`config.mk`:
```
export PLATFORM = asap7
export DESIGN_NAME = cell_bus_arbiter
export DESIGN_NICKNAME = d
export VERILOG_FILES = /design/src/rtl/cell_bus_arbiter.sv
export SDC_FILE = /design/constraint.sdc
export NUM_CORES = 1
export LEC_CHECK = 0
export BUFFER_PORTS_ARGS = -buffer_cell BUFx2_ASAP7_75t_R
export CORE_AREA = 1 1 8.8 9.8
export CORNER = BC
export DETAILED_ROUTE_END_ITERATION = 8
export DIE_AREA = 0 0 9.8 10.8
export PLACE_DENSITY = 0.89
export SKIP_LAST_GASP = 1
export SYNTH_ARGS = -nofsm -noshare
export SYNTH_HDL_FRONTEND = slang
export SYNTH_SLANG_ARGS = --single-unit
```
`constraint.sdc`:
```
# times in ps, capacitances in fF
create_clock -name clk -period 420 [get_ports clk]
set_input_delay 84 -clock clk [delete_from_list [all_inputs] [get_ports clk]]
set_output_delay 84 -clock clk [all_outputs]
set_load 10 [all_outputs]
```
`src/rtl/cell_bus_arbiter.sv`:
```
// rtl/cell_bus_arbiter.sv - round-robin arbiter sharing one occupancy_grid cell-access port
// Optional feature macro: CELL_ARB_FIXED_PRIO_EN (requester 0 gets strict priority over the round-robin group)
module cell_bus_arbiter #(
    parameter int NUM_REQ          = 4,
    parameter int GRID_WIDTH_LOG2  = 8,
    parameter int GRID_HEIGHT_LOG2 = 8,
    localparam int IDX_W           = $clog2(NUM_REQ)
) (
    input  logic                                  clk,
    input  logic                                  rst_n,
    input  logic [NUM_REQ-1:0]                    req_vld,
    input  logic [NUM_REQ-1:0]                    req_we,
    input  logic [NUM_REQ-1:0]                    req_w_occupied,
    input  logic [NUM_REQ*GRID_WIDTH_LOG2-1:0]    req_cell_x,
    input  logic [NUM_REQ*GRID_HEIGHT_LOG2-1:0]   req_cell_y,
    output logic [NUM_REQ-1:0]                    req_rdy,
    output logic [NUM_REQ-1:0]                    rsp_vld,
    output logic                                  rsp_occupied,
    output logic [IDX_W-1:0]                      owner_idx,
    output logic                                  busy,
    output logic                                  g_vld_in,
    output logic                                  g_we,
    output logic                                  g_w_occupied,
    output logic [GRID_WIDTH_LOG2-1:0]            g_cell_x,
    output logic [GRID_HEIGHT_LOG2-1:0]           g_cell_y,
    input  logic                                  g_rdy,
    input  logic                                  g_vld_out,
    input  logic                                  g_r_occupied
);

    typedef enum logic [1:0] {
        ST_IDLE    = 2'd0,
        ST_ISSUE   = 2'd1,
        ST_WAIT_RD = 2'd2,
        ST_WAIT_WR = 2'd3
    } state_t;

    state_t           state;
    logic [IDX_W-1:0] last;

    // Per-requester coordinates unpacked so the winner can be selected by index.
    logic [GRID_WIDTH_LOG2-1:0]  cell_x_arr [NUM_REQ];
    logic [GRID_HEIGHT_LOG2-1:0] cell_y_arr [NUM_REQ];

    genvar gi;
    generate
        for (gi = 0; gi < NUM_REQ; gi++) begin : g_unpack
            assign cell_x_arr[gi] = req_cell_x[gi*GRID_WIDTH_LOG2 +: GRID_WIDTH_LOG2];
            assign cell_y_arr[gi] = req_cell_y[gi*GRID_HEIGHT_LOG2 +: GRID_HEIGHT_LOG2];
        end
    endgenerate

    logic             pick_vld;
    logic [IDX_W-1:0] pick_idx;
    logic             pick_upd_last;
    logic [IDX_W-1:0] cand;
    int               sum;

    // Winner search: first pending requester after the last round-robin grant, wrapping.
    always_comb begin
        pick_vld      = 1'b0;
        pick_idx      = '0;
        pick_upd_last = 1'b1;
        cand          = '0;
        sum           = 0;
`ifdef CELL_ARB_FIXED_PRIO_EN
        if (req_vld[0]) begin
            // Requester 0 bypasses the rotation and leaves the pointer untouched.
            pick_vld      = 1'b1;
            pick_idx      = '0;
            pick_upd_last = 1'b0;
        end else begin
            for (int k = 1; k <= NUM_REQ; k++) begin
                sum = int'(last) + k;
                if (sum >= NUM_REQ) begin
                    sum = sum - NUM_REQ;
                end
                cand = IDX_W'(sum);
                if (!pick_vld && (cand != '0) && req_vld[cand]) begin
                    pick_vld = 1'b1;
                    pick_idx = cand;
                end
            end
        end
`else
        for (int k = 1; k <= NUM_REQ; k++) begin
            sum = int'(last) + k;
            if (sum >= NUM_REQ) begin
                sum = sum - NUM_REQ;
            end
            cand = IDX_W'(sum);
            if (!pick_vld && req_vld[cand]) begin
                pick_vld = 1'b1;
                pick_idx = cand;
            end
        end
`endif
    end

    // Transaction FSM: grant, issue one downstream access, wait for its completion.
    always_ff @(posedge clk) begin
        if (!rst_n) begin
            state        <= ST_IDLE;
            last         <= IDX_W'(NUM_REQ - 1);
            req_rdy      <= '0;
            rsp_vld      <= '0;
            rsp_occupied <= 1'b0;
            owner_idx    <= '0;
            busy         <= 1'b0;
            g_vld_in     <= 1'b0;
            g_we         <= 1'b0;
            g_w_occupied <= 1'b0;
            g_cell_x     <= '0;
            g_cell_y     <= '0;
        end else begin
            // Grant, request and response strobes are single-cycle pulses.
            req_rdy  <= '0;
            rsp_vld  <= '0;
            g_vld_in <= 1'b0;
            case (state)
                ST_IDLE: begin
                    if (g_rdy && pick_vld) begin
                        g_vld_in          <= 1'b1;
                        g_we              <= req_we[pick_idx];
                        g_w_occupied      <= req_w_occupied[pick_idx];
                        g_cell_x          <= cell_x_arr[pick_idx];
                        g_cell_y          <= cell_y_arr[pick_idx];
                        req_rdy[pick_idx] <= 1'b1;
                        owner_idx         <= pick_idx;
                        if (pick_upd_last) begin
                            last <= pick_idx;
                        end
                        busy  <= 1'b1;
                        state <= ST_ISSUE;
                    end
                end
                ST_ISSUE: begin
                    // g_* fields stay put until the next grant.
                    state <= g_we ? ST_WAIT_WR : ST_WAIT_RD;
                end
                ST_WAIT_RD: begin
                    if (g_vld_out) begin
                        rsp_vld[owner_idx] <= 1'b1;
                        rsp_occupied       <= g_r_occupied;
                        busy               <= 1'b0;
                        state              <= ST_IDLE;
                    end
                end
                ST_WAIT_WR: begin
                    if (g_rdy) begin
                        busy  <= 1'b0;
                        state <= ST_IDLE;
                    end
                end
                default: begin
                    busy  <= 1'b0;
                    state <= ST_IDLE;
                end
            endcase
        end
    end

endmodule
```
`asap7_excerpts/config.mk`:
```
# From asap7/config.mk (excerpt)
# The design's config.mk overrides what is set with ?=.
export DONT_USE_CELLS          = *x1p*_ASAP7* *xp*_ASAP7*
export DONT_USE_CELLS          += SDF* ICG*
export IO_PLACER_H             ?= M4
export IO_PLACER_V             ?= M5
export PLACE_DENSITY ?= 0.60
export MIN_ROUTING_LAYER       ?= M2
export MIN_CLK_ROUTING_LAYER   ?= M4
export MAX_ROUTING_LAYER       ?= M7
```
`asap7_excerpts/tech.lef`:
```
# From asap7/lef/asap7_tech_1x_201209.lef (excerpt)
LAYER M1
  TYPE ROUTING ;
  DIRECTION VERTICAL ;
  PITCH 0.036 ;
  WIDTH 0.018 ;
END M1
LAYER M2
  TYPE ROUTING ;
  DIRECTION HORIZONTAL ;
  WIDTH 0.018 ;
  PITCH 0.045 0.036 ;
END M2
LAYER M3
  TYPE ROUTING ;
  DIRECTION VERTICAL ;
  PITCH 0.036 ;
  WIDTH 0.018 ;
END M3
LAYER M4
  TYPE ROUTING ;
  DIRECTION HORIZONTAL ;
  PITCH 0.048 ;
  WIDTH 0.024 ;
END M4
LAYER M5
  TYPE ROUTING ;
  DIRECTION VERTICAL ;
  PITCH 0.048 ;
  WIDTH 0.024 ;
END M5
LAYER M6
  TYPE ROUTING ;
  DIRECTION HORIZONTAL ;
  PITCH 0.064 ;
  WIDTH 0.032 ;
END M6
LAYER M7
  TYPE ROUTING ;
  DIRECTION VERTICAL ;
  PITCH 0.064 ;
  WIDTH 0.032 ;
  TYPE ROUTING ;
  DIRECTION VERTICAL ;
END M7
# From asap7/lef/asap7sc7p5t_28_R_1x_220121a.lef (excerpt)
SITE asap7sc7p5t
  CLASS CORE ;
  SIZE 0.054 BY 0.270 ;
END asap7sc7p5t
```
`asap7_excerpts/setRC.tcl`:
```
# From asap7/setRC.tcl (excerpt)
# Resistance in kohm and capacitance in fF, per um of wire. Final timing uses extracted values instead.
set_layer_rc -layer M2 -resistance 4.62311E-02 -capacitance 1.84542E-01
set_layer_rc -layer M3 -resistance 3.63251E-02 -capacitance 1.53955E-01
set_layer_rc -layer M4 -resistance 2.03083E-02 -capacitance 1.89434E-01
set_layer_rc -layer M5 -resistance 1.93005E-02 -capacitance 1.71593E-01
set_layer_rc -layer M6 -resistance 1.18619E-02 -capacitance 1.76146E-01
set_layer_rc -layer M7 -resistance 1.25311E-02 -capacitance 1.47030E-01
set_wire_rc -signal -resistance 3.23151E-02 -capacitance 1.73323E-01
set_wire_rc -clock -resistance 5.13971E-02 -capacitance 1.44549E-01
```
`asap7_excerpts/cells.lib`:
```
/* An excerpt, not the whole library; the values are those that the flow read. It holds, for a
   selection of cell families, the type with the most instances after synthesis of the first run.
   Some cells of the worst setup path after layout of the first run are included. Some of that
   path's arcs have their delay table, with only the index points near the path's slews and loads.
   Of an arc's conditions, only those that set its delay on the path are kept. All files have the
   units and conditions of the first. Everything else is left out. */
/* asap7/lib/NLDM/asap7sc7p5t_AO_RVT_FF_nldm_211120.lib.gz */
library (asap7sc7p5t_AO_RVT_FF_nldm_211120) {
  delay_model : table_lookup;
  capacitive_load_unit (1,ff);
  leakage_power_unit : "1pW";
  time_unit : "1ps";
  voltage_unit : "1V";
  nom_temperature : 0;
  nom_voltage : 0.77;
  operating_conditions (PVT_0P77V_0C) {
    process : 1;
    temperature : 0;
    voltage : 0.77;
  }
  lu_table_template (delay_template_7x7_x1) {
    variable_1 : input_net_transition;
    variable_2 : total_output_net_capacitance;
  }
  cell (AOI21x1_ASAP7_75t_R) {
    area : 0.11664;
    pin (Y) {
      direction : output;
      function : "(!A1 * !B) + (!A2 * !B)";
      timing () {
        related_pin : "B";
        timing_sense : negative_unate;
        timing_type : combinational;
        when : "(A1 * !A2)";
        cell_rise (delay_template_7x7_x1) {
          index_1 ("80, 160");
          index_2 ("11.52, 23.04");
          values ( \
            "59.0409, 88.1461", \
            "77.5126, 113.554" \
          );
        }
      }
    }
    pin (A1) {
      direction : input;
      capacitance : 1.23979;
    }
    pin (A2) {
      direction : input;
      capacitance : 1.08977;
    }
    pin (B) {
      direction : input;
      capacitance : 1.24162;
    }
  }
}
/* asap7/lib/NLDM/asap7sc7p5t_INVBUF_RVT_FF_nldm_220122.lib.gz */
library (asap7sc7p5t_INVBUF_RVT_FF_nldm_211120) {
  lu_table_template (delay_template_7x7_x1) {
    variable_1 : input_net_transition;
    variable_2 : total_output_net_capacitance;
  }
  cell (BUFx2_ASAP7_75t_R) {
    area : 0.0729;
    pin (Y) {
      direction : output;
      function : "A";
      timing () {
        related_pin : "A";
        timing_sense : positive_unate;
        timing_type : combinational;
        cell_rise (delay_template_7x7_x1) {
          index_1 ("5, 10");
          index_2 ("2.88, 5.76");
          values ( \
            "15.1458, 19.2469", \
            "16.6819, 20.7855" \
          );
        }
      }
    }
    pin (A) {
      direction : input;
      capacitance : 0.577042;
    }
  }
  cell (INVx1_ASAP7_75t_R) {
    area : 0.04374;
    leakage_power () {
      value : 32.6162;
    }
    pin (Y) {
      direction : output;
      function : "!A";
    }
    pin (A) {
      direction : input;
      capacitance : 0.683716;
    }
  }
  cell (INVx2_ASAP7_75t_R) {
    area : 0.05832;
    pin (Y) {
      direction : output;
      function : "!A";
      timing () {
        related_pin : "A";
        timing_sense : negative_unate;
        timing_type : combinational;
        cell_fall (delay_template_7x7_x1) {
          index_1 ("10, 20");
          index_2 ("5.76, 11.52, 23.04");
          values ( \
            "11.1566, 17.8942, 31.1912", \
            "14.151, 21.0103, 34.3626" \
          );
        }
      }
    }
    pin (A) {
      direction : input;
      capacitance : 1.32045;
    }
  }
}
/* asap7/lib/NLDM/asap7sc7p5t_OA_RVT_FF_nldm_211120.lib.gz */
library (asap7sc7p5t_OA_RVT_FF_nldm_211120) {
  lu_table_template (delay_template_7x7_x1) {
    variable_1 : input_net_transition;
    variable_2 : total_output_net_capacitance;
  }
  cell (OA211x2_ASAP7_75t_R) {
    area : 0.11664;
    pin (Y) {
      direction : output;
      function : "(A1 * B * C) + (A2 * B * C)";
      timing () {
        related_pin : "A2";
        timing_sense : positive_unate;
        timing_type : combinational;
        cell_fall (delay_template_7x7_x1) {
          index_1 ("10, 20");
          index_2 ("1.44, 2.88");
          values ( \
            "23.5575, 26.3436", \
            "26.6167, 29.4031" \
          );
        }
      }
    }
    pin (A1) {
      direction : input;
      capacitance : 0.541166;
    }
    pin (A2) {
      direction : input;
      capacitance : 0.570419;
    }
    pin (B) {
      direction : input;
      capacitance : 0.437017;
    }
    pin (C) {
      direction : input;
      capacitance : 0.447261;
    }
  }
  cell (OA21x2_ASAP7_75t_R) {
    area : 0.10206;
    leakage_power () {
      value : 118.393;
    }
    pin (Y) {
      direction : output;
      function : "(A1 * B) + (A2 * B)";
    }
    pin (A1) {
      direction : input;
      capacitance : 0.618357;
    }
    pin (A2) {
      direction : input;
      capacitance : 0.64849;
    }
    pin (B) {
      direction : input;
      capacitance : 0.636321;
    }
  }
}
/* asap7/lib/NLDM/asap7sc7p5t_SIMPLE_RVT_FF_nldm_211120.lib.gz */
library (asap7sc7p5t_SIMPLE_RVT_FF_nldm_250407) {
  lu_table_template (delay_template_7x7) {
    variable_1 : input_net_transition;
    variable_2 : total_output_net_capacitance;
  }
  cell (OR3x2_ASAP7_75t_R) {
    area : 0.10206;
    pin (Y) {
      direction : output;
      function : "(A) + (B) + (C)";
      timing () {
        related_pin : "C";
        timing_sense : positive_unate;
        timing_type : combinational;
        cell_fall (delay_template_7x7) {
          index_1 ("5, 10");
          index_2 ("23.04, 46.08");
          values ( \
            "54.1627, 81.231", \
            "55.0685, 82.1443" \
          );
        }
      }
    }
    pin (A) {
      direction : input;
      capacitance : 0.654571;
    }
    pin (B) {
      direction : input;
      capacitance : 0.613134;
    }
    pin (C) {
      direction : input;
      capacitance : 0.643408;
    }
  }
}
/* asap7/lib/NLDM/asap7sc7p5t_SEQ_RVT_FF_nldm_220123.lib */
library (asap7sc7p5t_SEQ_RVT_FF_nldm_220123) {
  cell (DFFHQNx1_ASAP7_75t_R) {
    area : 0.2916;
    leakage_power () {
      value : 150.698;
    }
    pin (QN) {
      direction : output;
      function : "IQN";
    }
    pin (CLK) {
      direction : input;
      capacitance : 0.52201;
    }
    pin (D) {
      direction : input;
      capacitance : 0.62135;
    }
    ff (IQN,IQNN) {
      clocked_on : "CLK";
      next_state : "!D";
    }
  }
}
```
== Yosys cells after proc, flatten, opt, wreduce, memory -nomap -nowiden ==
Cells that the tools add are included.

* Input bits: 81
* Output and inout port bits: 31
* Logic and storage cells: 102
* Register bits: 35

* Mux-type cells: 44
* Bitwise logic cells: 1
* Eq/ne operators: 6
* Add/sub/neg operators: 8
* $lt $le $gt $ge: 13
* Reductions and logical operators: 18

{| class="wikitable"
|+ Operators by type and width
! operator !! number
|-
| $bmux W8 S2 || 2
|-
| $mux W8 || 4
|-
| $mux W2 || 11
|-
| $lt A2 B3 Y1 const B || 6
|-
| $mux W1 || 17
|-
| $bmux W1 S2 || 6
|-
| $ge A3 B3 Y1 const B || 4
|-
| $reduce_and A3 Y1 || 3
|-
| $pmux W2 S4 || 1
|-
| $sub A2 B1 Y2 const B || 4
|-
| $add A2 B2 Y3 const B || 2
|-
| $logic_and A1 B1 Y1 || 6
|-
| $ne A2 B2 Y1 const B || 3
|-
| $reduce_and A2 Y1 || 3
|-
| $add A2 B3 Y4 const B || 1
|-
| $demux W1 S2 || 2
|-
| $eq A2 B2 Y1 const B || 2
|-
| $ge A2 B1 Y1 const B || 2
|-
| $ge A4 B3 Y1 const B || 1
|-
| $reduce_and A4 Y1 || 1
|-
| $add A2 B1 Y3 const B || 1
|-
| $logic_not A1 Y1 || 3
|-
| $not A2 Y3 || 1
|-
| $pmux W1 S3 || 1
|-
| 3 further kinds || 3
|}

== Depth between registers and ports, before layout ==
Gate-level depths: netlist of the first run.

* Word-level depth: 19
* Depth in mapped cells: 9
* Gate-level depth less buffers: 6

== Least setup slack after synthesis of the first run ==
OpenSTA, ideal clock, no wires.

* Path kind: in2reg
* Start: in req_vld[1]
* End: reg g_cell_x[0]
* Stages: 7
* Data arrival time: 226.1 ps
* Library setup time: 15.0 ps
* Path buffers: 2
* Setup slack: 178.9 ps
* Cell sequence: BUFx6f -> OA211x2 -> OR3x2 -> AOI21x1 -> BUFx6f -> AO221x1 -> OA21x2

* Cells in the longest elaborated chain, start to end: 16

{| class="wikitable"
|+ Ends and longest elaborated chain
! what !! line !! RTL
|-
| from (decl) || 11 || <nowiki>input logic [NUM_REQ-1:0] req_vld,</nowiki>
|-
| $bmux W1 S2 || 92 || <nowiki>if (!pick_vld && req_vld[cand]) begin</nowiki>
|-
| $mux W1 (implied by the code) || 92 ||
|-
| $mux W1 || 92 ||
|-
| $logic_not A1 Y1 || 92 ||
|-
| $logic_and A1 B1 Y1 || 92 ||
|-
| $mux W1 || 92 ||
|-
| $logic_not A1 Y1 || 92 ||
|-
| $logic_and A1 B1 Y1 || 92 ||
|-
| $mux W1 || 92 ||
|-
| $logic_not A1 Y1 || 92 ||
|-
| $logic_and A1 B1 Y1 || 92 ||
|-
| $mux W2 || 92 ||
|-
| $not A2 Y3 (implied by the code) || 126 || <nowiki>g_cell_x <= cell_x_arr[pick_idx];</nowiki>
|-
| $bmux W8 S2 || 126 ||
|-
| $mux W8 (implied by the code) (2 in series) || 126 ||
|-
| to (signal assigned) || 126 ||
|-
| to (decl) || 24 || <nowiki>output logic [GRID_WIDTH_LOG2-1:0] g_cell_x,</nowiki>
|}

Parallel ways exist; a longest one is shown, timed or not. The select of a mux whose other input is x is not followed.
A chain may end at the register's enable or synchronous reset.

== Final worst setup path of the first run ==
* Start: in req_vld[3]
* End: reg g_cell_y[5]

* Cells in the longest elaborated chain, start to end: 16

{| class="wikitable"
|+ Ends and longest elaborated chain
! what !! line !! RTL
|-
| $bmux W1 S2 || 92 ||
|-
| $mux W1 (implied by the code) || 92 ||
|-
| $mux W1 || 92 ||
|-
| $logic_not A1 Y1 || 92 ||
|-
| $logic_and A1 B1 Y1 || 92 ||
|-
| $mux W1 || 92 ||
|-
| $logic_not A1 Y1 || 92 ||
|-
| $logic_and A1 B1 Y1 || 92 ||
|-
| $mux W1 || 92 ||
|-
| $logic_not A1 Y1 || 92 ||
|-
| $logic_and A1 B1 Y1 || 92 ||
|-
| $mux W2 || 92 ||
|-
| $not A2 Y3 (implied by the code) || 127 || <nowiki>g_cell_y <= cell_y_arr[pick_idx];</nowiki>
|-
| $bmux W8 S2 || 127 ||
|-
| $mux W8 (implied by the code) (2 in series) || 127 ||
|-
| to (signal assigned) || 127 ||
|-
| to (decl) || 25 || <nowiki>output logic [GRID_HEIGHT_LOG2-1:0] g_cell_y,</nowiki>
|}

Parallel ways exist; a longest one is shown, timed or not. The select of a mux whose other input is x is not followed.

== Cells and area after synthesis of the first run, for the excerpt's cell types ==
{| class="wikitable"
|+ Instances and area
! cell !! number !! area of all instances (µm²)
|-
| OA21x2 || 40 || 4.082
|-
| INVx1 || 38 || 1.662
|-
| DFFHQNx1 || 35 || 10.206
|-
| BUFx2 || 7 || 0.510
|-
| OA211x2 || 2 || 0.233
|-
| AOI21x1 || 1 || 0.117
|-
| OR3x2 || 1 || 0.102
|-
| INVx2 || 1 || 0.058
|-
| types not in the excerpt (23) || 136 || 14.653
|-
| total || 261 || 31.624
|}

== Worst setup path after layout of the first run, arc by arc ==
With extracted wires. A load is pins plus wire; the timer also models wire resistance, so a delay can differ from the table's value at that load.

* Path kind: in2reg
* Arrival at the input port: 84.0 ps

{| class="wikitable"
|+ Arc by arc
! cell !! pins !! transitions !! wire delay to the input (ps) !! input transition (ps) !! fanout !! load capacitance (fF) !! cell delay (ps)
|-
| BUFx2 || A -> Y || rise -> rise || 0.0 || 0.1 || 4 || 3.94 || 15.0
|-
| INVx2 || A -> Y || rise -> fall || 0.2 || 15.1 || 9 || 6.19 || 12.8
|-
| OA211x2 || A2 -> Y || fall -> fall || 1.0 || 19.2 || 1 || 0.80 || 25.1
|-
| OR3x2 || C -> Y || fall -> fall || 0.1 || 9.7 || 38 || 28.21 || 53.1
|-
| AOI21x1 || B -> Y || fall -> rise || 5.7 || 87.4 || 19 || 12.56 || 61.9
|-
| AO221x2 || A2 -> Y || rise -> rise || 2.9 || 92.6 || 1 || 0.81 || 36.0
|-
| OA21x2 || A2 -> Y || rise -> rise || 0.1 || 11.8 || 1 || 0.66 || 15.7
|}

* Data arrival time: 313.8 ps
* Required time: 450.2 ps
* Setup slack: 136.4 ps

==> run_results.csv, run 1 <==
group,metric,value,unit
run_status,outcome,"complete, no violations",
power_and_ir_drop,p_total,0.397,mW
timing,tns,0,ps
power_and_ir_drop,leakage,23.9,nW
logic_synthesis,syn_area_per_cell,0.121,µm²
logic_synthesis,seq_area_frac_synth,32.3,%
critical_path,crit_fanout,38,
global_routing,grt_util_all_layers,8.60,%
clock_tree,clk_latency,37,ps
critical_path,end_kind,"register",
critical_path,cp_cell_sequence,"BUFx2 > INVx2 > OA211x2 > OR3x2 > AOI21x1 > AO221x2 > OA21x2",
die,die_h,10.8,µm
final_layout,final_common_cell,"BUFx2",
final_layout,antenna_cells,0,
timing,drv_slew,0,
timing,max_slew_margin,54.8,%
routing,first_pass_iters,4,
timing,timing.fmax,3530,MHz
routing,vias,2771,
critical_path,slowest_delay,62,ps
critical_path,critPathKind,"in -> reg",
clock_tree,clk_path_buf_depth,2,
final_layout,fin_nets,440,
clock_tree,clk_pin_slew,23,ps
logic_synthesis,syn_inst,261,
routing,ant_nets,0,
routing,vias_per_cell,6.54,
die,num_rows,32,
logic_synthesis,yosysUniqueCellTypes,31,
global_routing,grt_pass1_vias,2811,
final_layout,final_cell_mix,"BUFx2 (118), OA21x2 (40), INVx1 (38)",
timing,rsz0062_at_grt,"false",
timing,skew,2.29,ps
logic_synthesis,ys.warnings.count,1,
critical_path,cp_data_arrival_time,314,ps
critical_path,required,450,ps
logic_synthesis,netlist_area,31.6,µm²
die,core,66.7,µm²
routing,drtIter0Drc,73,
clock_tree,root_buffer,"BUFx2",
logic_synthesis,synth_nets,342,
timing,post-route-period-util,67.5,%
timing,setup_viol,0,
power_and_ir_drop,power.density,9860,nW/µm²
global_routing,grt_overflow,0,
place,routabilityCongestion,0.522,
routing,wl,747,µm
global_routing,grt_pass1_wl,1190,µm
die,die_w,9.80,µm
place,dp_slack,90.9,ps
critical_path,worst_setup_path_start_kind,"primary input",
global_routing,grt_start_max_net_pins,39,
clock_tree,cts_setup_buffers,0,
clock_tree,cts_tree,"built",
timing,tightestPinTransition,145,ps
clock_tree,numCtsBuffers,5,
die,initial_core_util,47.4,%
clock_tree,ctsHoldBuffers,0,
clock_tree,htree_levels,2,
clock_tree,cts_resized,0,
clock_tree,clock-sinks,35,
critical_path,cp_slowest_cell,"AOI21x1",
min_path,worstHoldPathType,"reg -> reg",
timing,min_period,284,ps
power_and_ir_drop,ir_worst_vdd,0.00181,V
die,num_io_pins,112,
final_layout,syn2layout_area_growth,27.4,%
timing,final-hold-violation-count,0,
die,die_area,106,µm²
place,place_hpwl,580,µm
routing,wl_per_cell,1.76,µm
logic_synthesis,ys_seq_elements,35,
place,io_buffer_count,111,
job,drv_cap,0,
timing,worst_slack,136,ps
final_layout,layout-drive-gt1-share,56.7,%
routing,remaining_drc_errors,0,
-- path summary, 6_finish.rpt --
| check | from | endpoint | slack (ps) | cells past startpoint |
|---|---|---|---|---|
| min | owner_idx[1] | rsp_vld[1] | 39 | 1 |
| min reg2reg | owner_idx[1] | rsp_vld[1] | 39 | 1 |
| max | req_vld[3] | g_cell_y[5] | 136 | 7 |
| max reg2reg | last[1] | g_cell_y[5] | 143 | 6 |
-- synth_stat cells --
master | instances | area [µm²]
OR3x2 | 1 | 0.102
OR2x2 | 2 | 0.175
AND3x4 | 1 | 0.204
AND2x4 | 1 | 0.146
INVx1 | 38 | 1.66
BUFx2 | 7 | 0.510
BUFx6f | 5 | 0.729
AND2x2 | 24 | 2.10
AO221x1 | 9 | 1.31
BUFx4f | 3 | 0.350
INVx2 | 1 | 0.0583
NAND2x1 | 4 | 0.350
AO21x1 | 25 | 2.19
AND4x1 | 22 | 2.25
BUFx3 | 5 | 0.437
AO221x2 | 9 | 1.44
AND3x1 | 4 | 0.350
DFFHQNx1 | 35 | 10.2
INVx3 | 1 | 0.0729
OA22x2 | 1 | 0.146
AO22x1 | 3 | 0.394
NAND2x2 | 2 | 0.292
AOI21x1 | 1 | 0.117
OA211x2 | 2 | 0.233
OR3x1 | 2 | 0.175
AOI211x1 | 2 | 0.350
AOI221x1 | 1 | 0.204
OAI21x1 | 2 | 0.233
AO32x1 | 2 | 0.233
OA21x2 | 40 | 4.08
NOR2x1 | 6 | 0.525
-- metal layers --
layer | up-vias | wire length [µm] | track usage (%)
M7 | - | 0 | 0
M6 | 0 | 0 | 0
M5 | 0 | 71 | 4.20
M4 | 72 | 78 | 3.83
M3 | 188 | 362 | 19.0
M2 | 1394 | 235 | 14.9
M1 | 1117 | - | -
-- final cells by class --
type / instances / area (µm²)
flip-flops and latches: 35 / 10.2
multi-input cells: 166 / 17.6
fillers: 355 / 26.4
repair buffers: 111 / 8.09
inverters: 40 / 1.79
well taps: 64 / 1.87
clock buffers: 8 / 0.744
-- flip-flops by register name (all words and copies together) (netlist names) --
name / flops
g_cell_x: 8
g_cell_y: 8
req_rdy: 4
rsp_vld: 4
last: 2
owner_idx: 2
state: 2
busy: 1
g_vld_in: 1
g_w_occupied: 1
g_we: 1
rsp_occupied: 1
-- critical path, delay by kind of cell --
family,cells,cell delay [ps]
and+or+nand+nor,1,53
buffers and inverters,2,28
AOI/OAI and AO/OA,4,139
-- stage by stage --
step / instance area [µm²] / util, % / std cells / hold WS, ps
floorplan: 31.6 / - / 261 / 37.9
global placement: 39.6 / 59.3 / 416 / 38.5
detailed placement: 39.6 / 59.3 / 416 / 40.0
CTS: 40.3 / 60.4 / 424 / 39.0
global route: 40.3 / 60.4 / 424 / 40.2
finish: 40.3 / 60.4 / 424 / 39.0
-- power by group --
part / switching, mW / internal (mW)
Clock: 0.0418 / 0.0381
Sequential: 0.00666 / 0.142
Combinational: 0.0937 / 0.0754
-- cell families after synthesis --
logic type / after synthesis / share of synthesized area (%)
buffers and inverters: 60 / 12.1
flip-flops: 35 / 32.3
AO/OA/AOI/OAI: 97 / 34.6
AND/OR/NAND/NOR: 69 / 21.1
Note: power is estimated with default switching activity, not from simulation.
==> inputs of run 2 (changes only) <==
Clock period 420 ps to 275 ps, I/O delays scaled along.
==> run 2 against run 1 <==
  * Total power is 53% higher
  * Global-route usage shrank 0.080 points
  * First-iteration DRC count shrank 52%
  * Final cell count grew 0.94%
  * Critical endpoint is now owner_idx[0]
  * Highest routed layer unchanged
==> run_results.csv, run 2 (synthesis gave the netlist of run 1 again) <==
group,metric,value,unit
critical_path,worst_setup_path_start_kind,"register",
timing,tns,0,ps
routing,m2Wirelength,223,µm
routing,ant_nets,0,
critical_path,cp_cell_sequence,"INVx3 > AO21x1 > AO21x1 > BUFx3 > NAND2x2 > NOR2x1 > AOI211x1",
routing,wl_m4,87,µm
clock_tree,ctsHoldBuffers,0,
clock_tree,root_buffer,"BUFx2",
die,initial_core_util,47.4,%
place,place_hpwl,586,µm
run_status,outcome,"complete, no violations",
final_layout,multi_input_area,17.6,µm²
routing,wl_per_cell,1.73,µm
final_layout,final_common_cell,"BUFx2",
die,die_area,106,µm²
die,die_h,10.8,µm
clock_tree,clk_pin_slew,23,ps
critical_path,cp_data_arrival_time,249,ps
place,io_buffer_count,111,
die,num_rows,32,
final_layout,final_cell_mix,"BUFx2 (116), OA21x2 (40), INVx1 (38)",
routing,vias,2796,
global_routing,grt_util_all_layers,8.52,%
critical_path,end_kind,"register",
final_layout,syn2layout_area_growth,28.7,%
critical_path,crit_fanout,19,
job,drv_cap,0,
critical_path,crit_top_cell,"AO21x1",
timing,post-route-period-util,81.2,%
critical_path,r2r_setup_slack,52,ps
clock_tree,clock-sinks,35,
timing,timing.fmax,4480,MHz
final_layout,fill_cells,353,
global_routing,grt_start_max_net_pins,38,
critical_path,slowest_delay,57,ps
die,die_w,9.80,µm
timing,setup_viol,0,
clock_tree,numCtsBuffers,5,
clock_tree,cts_resized,0,
min_path,worstHoldPathType,"in -> reg",
final_layout,reg_top3,"g_cell_x: 8 flops, g_cell_y: 8 flops",
timing,skew,2.37,ps
routing,vias_per_cell,6.53,
clock_tree,clk_path_buf_depth,2,
final_layout,fin_nets,445,
place,routabilityCongestion,0.522,
global_routing,grt_pass1_vias,2786,
die,core,66.7,µm²
timing,hold_ws,34.1,ps
clock_tree,cts_setup_buffers,0,
critical_path,cp_slowest_cell,"DFFHQNx1",
clock_tree,htree_levels,2,
timing,min_period,223,ps
routing,first_pass_iters,4,
final_layout,layout-drive-gt1-share,57.1,%
global_routing,grt_overflow,0,
timing,drv_slew,0,
routing,drtIter0Drc,35,
routing,wl_m3,351,µm
routing,remaining_drc_errors,0,
clock_tree,clk_latency,37,ps
timing,max_slew_margin,73.9,%
critical_path,critPathKind,"reg -> reg",
timing,tightestPinTransition,83.7,ps
timing,rsz0062_at_grt,"false",
die,num_io_pins,112,
routing,wl,740,µm
timing,final-hold-violation-count,0,
power_and_ir_drop,power.density,14900,nW/µm²
final_layout,antenna_cells,0,
power_and_ir_drop,ir_worst_vdd,0.00290,V
clock_tree,cts_tree,"built",
final_layout,regArea,10.2,µm²
global_routing,grt_pass1_wl,1170,µm
power_and_ir_drop,leakage,24.4,nW
critical_path,required,300,ps
[run 2: changes by cell type in the layout (fill, tap and decap cells not counted)]
| cell | change |
|---|---|
| BUFx3 | +5 |
| BUFx2 | -2 |
| BUFx4f | +1 |
[run 2: critical path: cells and delay by family, from the launching register on]
family | cells | cell delay, ps
simple gates | 2 | 58
flops | 1 | 57
compound gates | 3 | 51
buf+inv | 2 | 43
[run 2: metrics by stage]
stage / setup WS, ps / power [mW] / std cells / cell area [µm²] / utilization, %
finish: 51.6 / 0.607 / 428 / 40.7 / 61.0
global route: 42.7 / 0.624 / 428 / 40.7 / 61.0
CTS: 53.0 / 0.609 / 428 / 40.7 / 61.0
detailed placement: 29.4 / 0.495 / 421 / 40.0 / 59.9
global placement: 28.5 / 0.493 / 421 / 40.0 / 59.9
floorplan: 62.9 / 0.452 / 261 / 31.6 / -
[run 2: area by class of cell]
cell class / instances / share of cell area, %
multi-input cells: 166 / 43.2
clock buffers: 7 / 1.76
repair buffers: 116 / 21.0
inverters: 40 / 4.41
flip-flops and latches: 35 / 25.1
well taps: 64 / 4.58
[run 2: where the power goes]
| part | leakage, nW | internal (mW) | switching (mW) |
|---|---|---|---|
| registers | 5.62 | 0.217 | 0.0100 |
| logic | 18.2 | 0.118 | 0.143 |
| clock network | 0.533 | 0.0577 | 0.0620 |
[run 2: worst paths after layout]
path                                    from            to  cells after the start
worst min register to register  owner_idx[1]    rsp_vld[1]                      1
worst max-delay path                 last[1]  owner_idx[0]                      7
worst min-delay path              req_vld[1]    req_rdy[1]                      2
worst max register to register       last[1]  owner_idx[0]                      7
[run 2: metal layers]
| layer | part of all wire, % | GRT usage (%) |
|---|---|---|
| M2 | 30 | 14.9 |
| M3 | 47 | 18.3 |
| M4 | 12 | 4.17 |
| M5 | 10 | 4.32 |
| M6 | 0 | 0 |
| M7 | 0 | 0 |
==> inputs of run 3 (changes only) <==
Clock period 275 ps to 210 ps, I/O delays scaled along.
==> run 3 against run 2 <==
  * Worst hold slack lost 3.9 ps
  * Maximum frequency grew 7.7%
  * Sequential power grew 31%
  * Utilization grew 1.7 points
  * Largest cell class unchanged
  * Sequential share of layout area shrank 0.66 points
  * Clock power grew 30%
  * Total power grew 33%
  * Routed wire length grew 1.9%
  * Global-route usage grew 0.38 points
  * Critical path type unchanged
  * Flip-flop and latch count is the same
  * Via count shrank 0.32%
  * Critical endpoint is now g_cell_y[7]
==> run_results.csv, run 3 (synthesis gave the netlist of run 1 again) <==
group,metric,value,unit
run_status,outcome,"complete, no violations",
timing,drv_slew,0,
die,die_area,106,µm²
critical_path,critPathKind,"reg -> reg",
timing,timing.fmax,4820,MHz
final_layout,final_util,62.7,%
critical_path,critPathTopFamily,"simple AND/OR/NAND/NOR gates",
critical_path,end_kind,"register",
critical_path,required,240,ps
routing,vias_per_cell,6.36,
timing,hold_ws,30.2,ps
clock_tree,clk_path_buf_depth,2,
global_routing,grt_pass1_wl,1210,µm
global_routing,grt_util_all_layers,8.91,%
die,core,66.7,µm²
critical_path,path_buf_inv,2,
clock_tree,clock-sinks,35,
final_layout,antenna_cells,0,
critical_path,slowest_delay,53,ps
routing,first_pass_iters,4,
power_and_ir_drop,intPower,0.523,mW
die,num_io_pins,112,
final_layout,fin_nets,455,
power_and_ir_drop,p_switching,0.284,mW
final_layout,regArea,10.2,µm²
power_and_ir_drop,leakage,25.5,nW
clock_tree,root_buffer,"BUFx2",
place,routabilityCongestion,0.545,
final_layout,final_cell_mix,"BUFx2 (116), OA21x2 (40), INVx1 (38)",
power_and_ir_drop,ir_worst_vdd,0.00531,V
clock_tree,clk_pin_slew,24,ps
critical_path,crit_fanout,37,
global_routing,grt_pass1_vias,2821,
die,initial_core_util,47.4,%
clock_tree,cts_setup_buffers,0,
timing,tightestPinTransition,64.9,ps
job,drv_cap,0,
routing,ant_nets,0,
clock_tree,numCtsBuffers,5,
routing,vias,2787,
power_and_ir_drop,p_clk_share,19.3,%
routing,drtIter0Drc,66,
critical_path,cp_slowest_cell,"DFFHQNx1",
power_and_ir_drop,power.density,19300,nW/µm²
final_layout,layout-drive-gt1-share,58.3,%
global_routing,grt_overflow,0,
timing,tns,0,ps
power_and_ir_drop,power.share.sequential,36.8,%
die,die_h,10.8,µm
clock_tree,cts_tree,"built",
timing,final-hold-violation-count,0,
place,place_hpwl,616,µm
clock_tree,clk_latency,37,ps
timing,post-route-period-util,98.8,%
power_and_ir_drop,pwr-share-comb,43.9,%
final_layout,reg_top3,"g_cell_x: 8 flops, g_cell_y: 8 flops",
timing,min_period,208,ps
timing,skew,3.04,ps
global_routing,grt_start_max_net_pins,38,
final_layout,fill_cells,380,
final_layout,syn2layout_area_growth,32.2,%
timing,rsz0062_at_grt,"false",
final_layout,final_common_cell,"BUFx2",
clock_tree,htree_levels,2,
routing,wl,754,µm
routing,remaining_drc_errors,0,
critical_path,worst_setup_path_start_kind,"register",
critical_path,cp_cell_sequence,"INVx1 > AND3x1 > OR3x2 > BUFx6f > AND4x1 > AO21x1 > OA21x2",
place,io_buffer_count,111,
clock_tree,cts_resized,0,
routing,wl_per_cell,1.72,µm
critical_path,cp_data_arrival_time,238,ps
min_path,worstHoldPathType,"in -> reg",
final_layout,multi_input_area,17.6,µm²
die,num_rows,32,
clock_tree,ctsHoldBuffers,0,
die,die_w,9.80,µm
timing,max_slew_margin,79.7,%
power_and_ir_drop,p_sw_share,35.2,%
timing,setup_viol,0,
-- run 3: through the flow --
step / power, mW / area (µm²) / setup WS [ps] / instances
floorplan: 0.591 / 31.6 / 6.04 / 261
global placement: 0.658 / 41.1 / 3.51 / 431
detailed placement: 0.661 / 41.1 / 1.43 / 431
CTS: 0.811 / 41.8 / 7.72 / 438
global route: 0.832 / 41.8 / 0.195 / 438
finish: 0.808 / 41.8 / 2.48 / 438
-- run 3: power by group through the flow --
stage                     clock, mW  sequential [mW]  combinational (mW)
after floorplan                   0            0.304               0.288
after global placement            0            0.307               0.351
after detailed placement          0            0.307               0.354
after CTS                     0.159            0.297               0.355
after global routing          0.166            0.299               0.367
final                         0.156            0.297               0.355
-- run 3: final cells by class --
cell class	instances	share of cell area (%)
Multi-Input combinational cell	166	42.1
Tap cell	64	4.46
Clock buffer	7	1.71
Sequential cell	35	24.4
Inverter	40	4.29
Timing Repair Buffer	126	23.0
-- run 3: path summary, 6_finish.rpt --
kind            endpoint          from  cells after the start  slack, ps
min reg2reg   rsp_vld[1]  owner_idx[1]                      1         39
max reg2reg  g_cell_y[7]       last[0]                      7          2
max          g_cell_y[7]       last[0]                      7          2
min              last[0]         rst_n                      2         30
-- run 3: metal layers --
layer  routed length [µm]  share of wire, %  GRT usage (%)
M4                     79                10           4.21
M2                    240                32           16.3
M5                     75               9.9           4.70
M3                    358                47           18.4
M7                      0                 0              0
M6                      0                 0              0
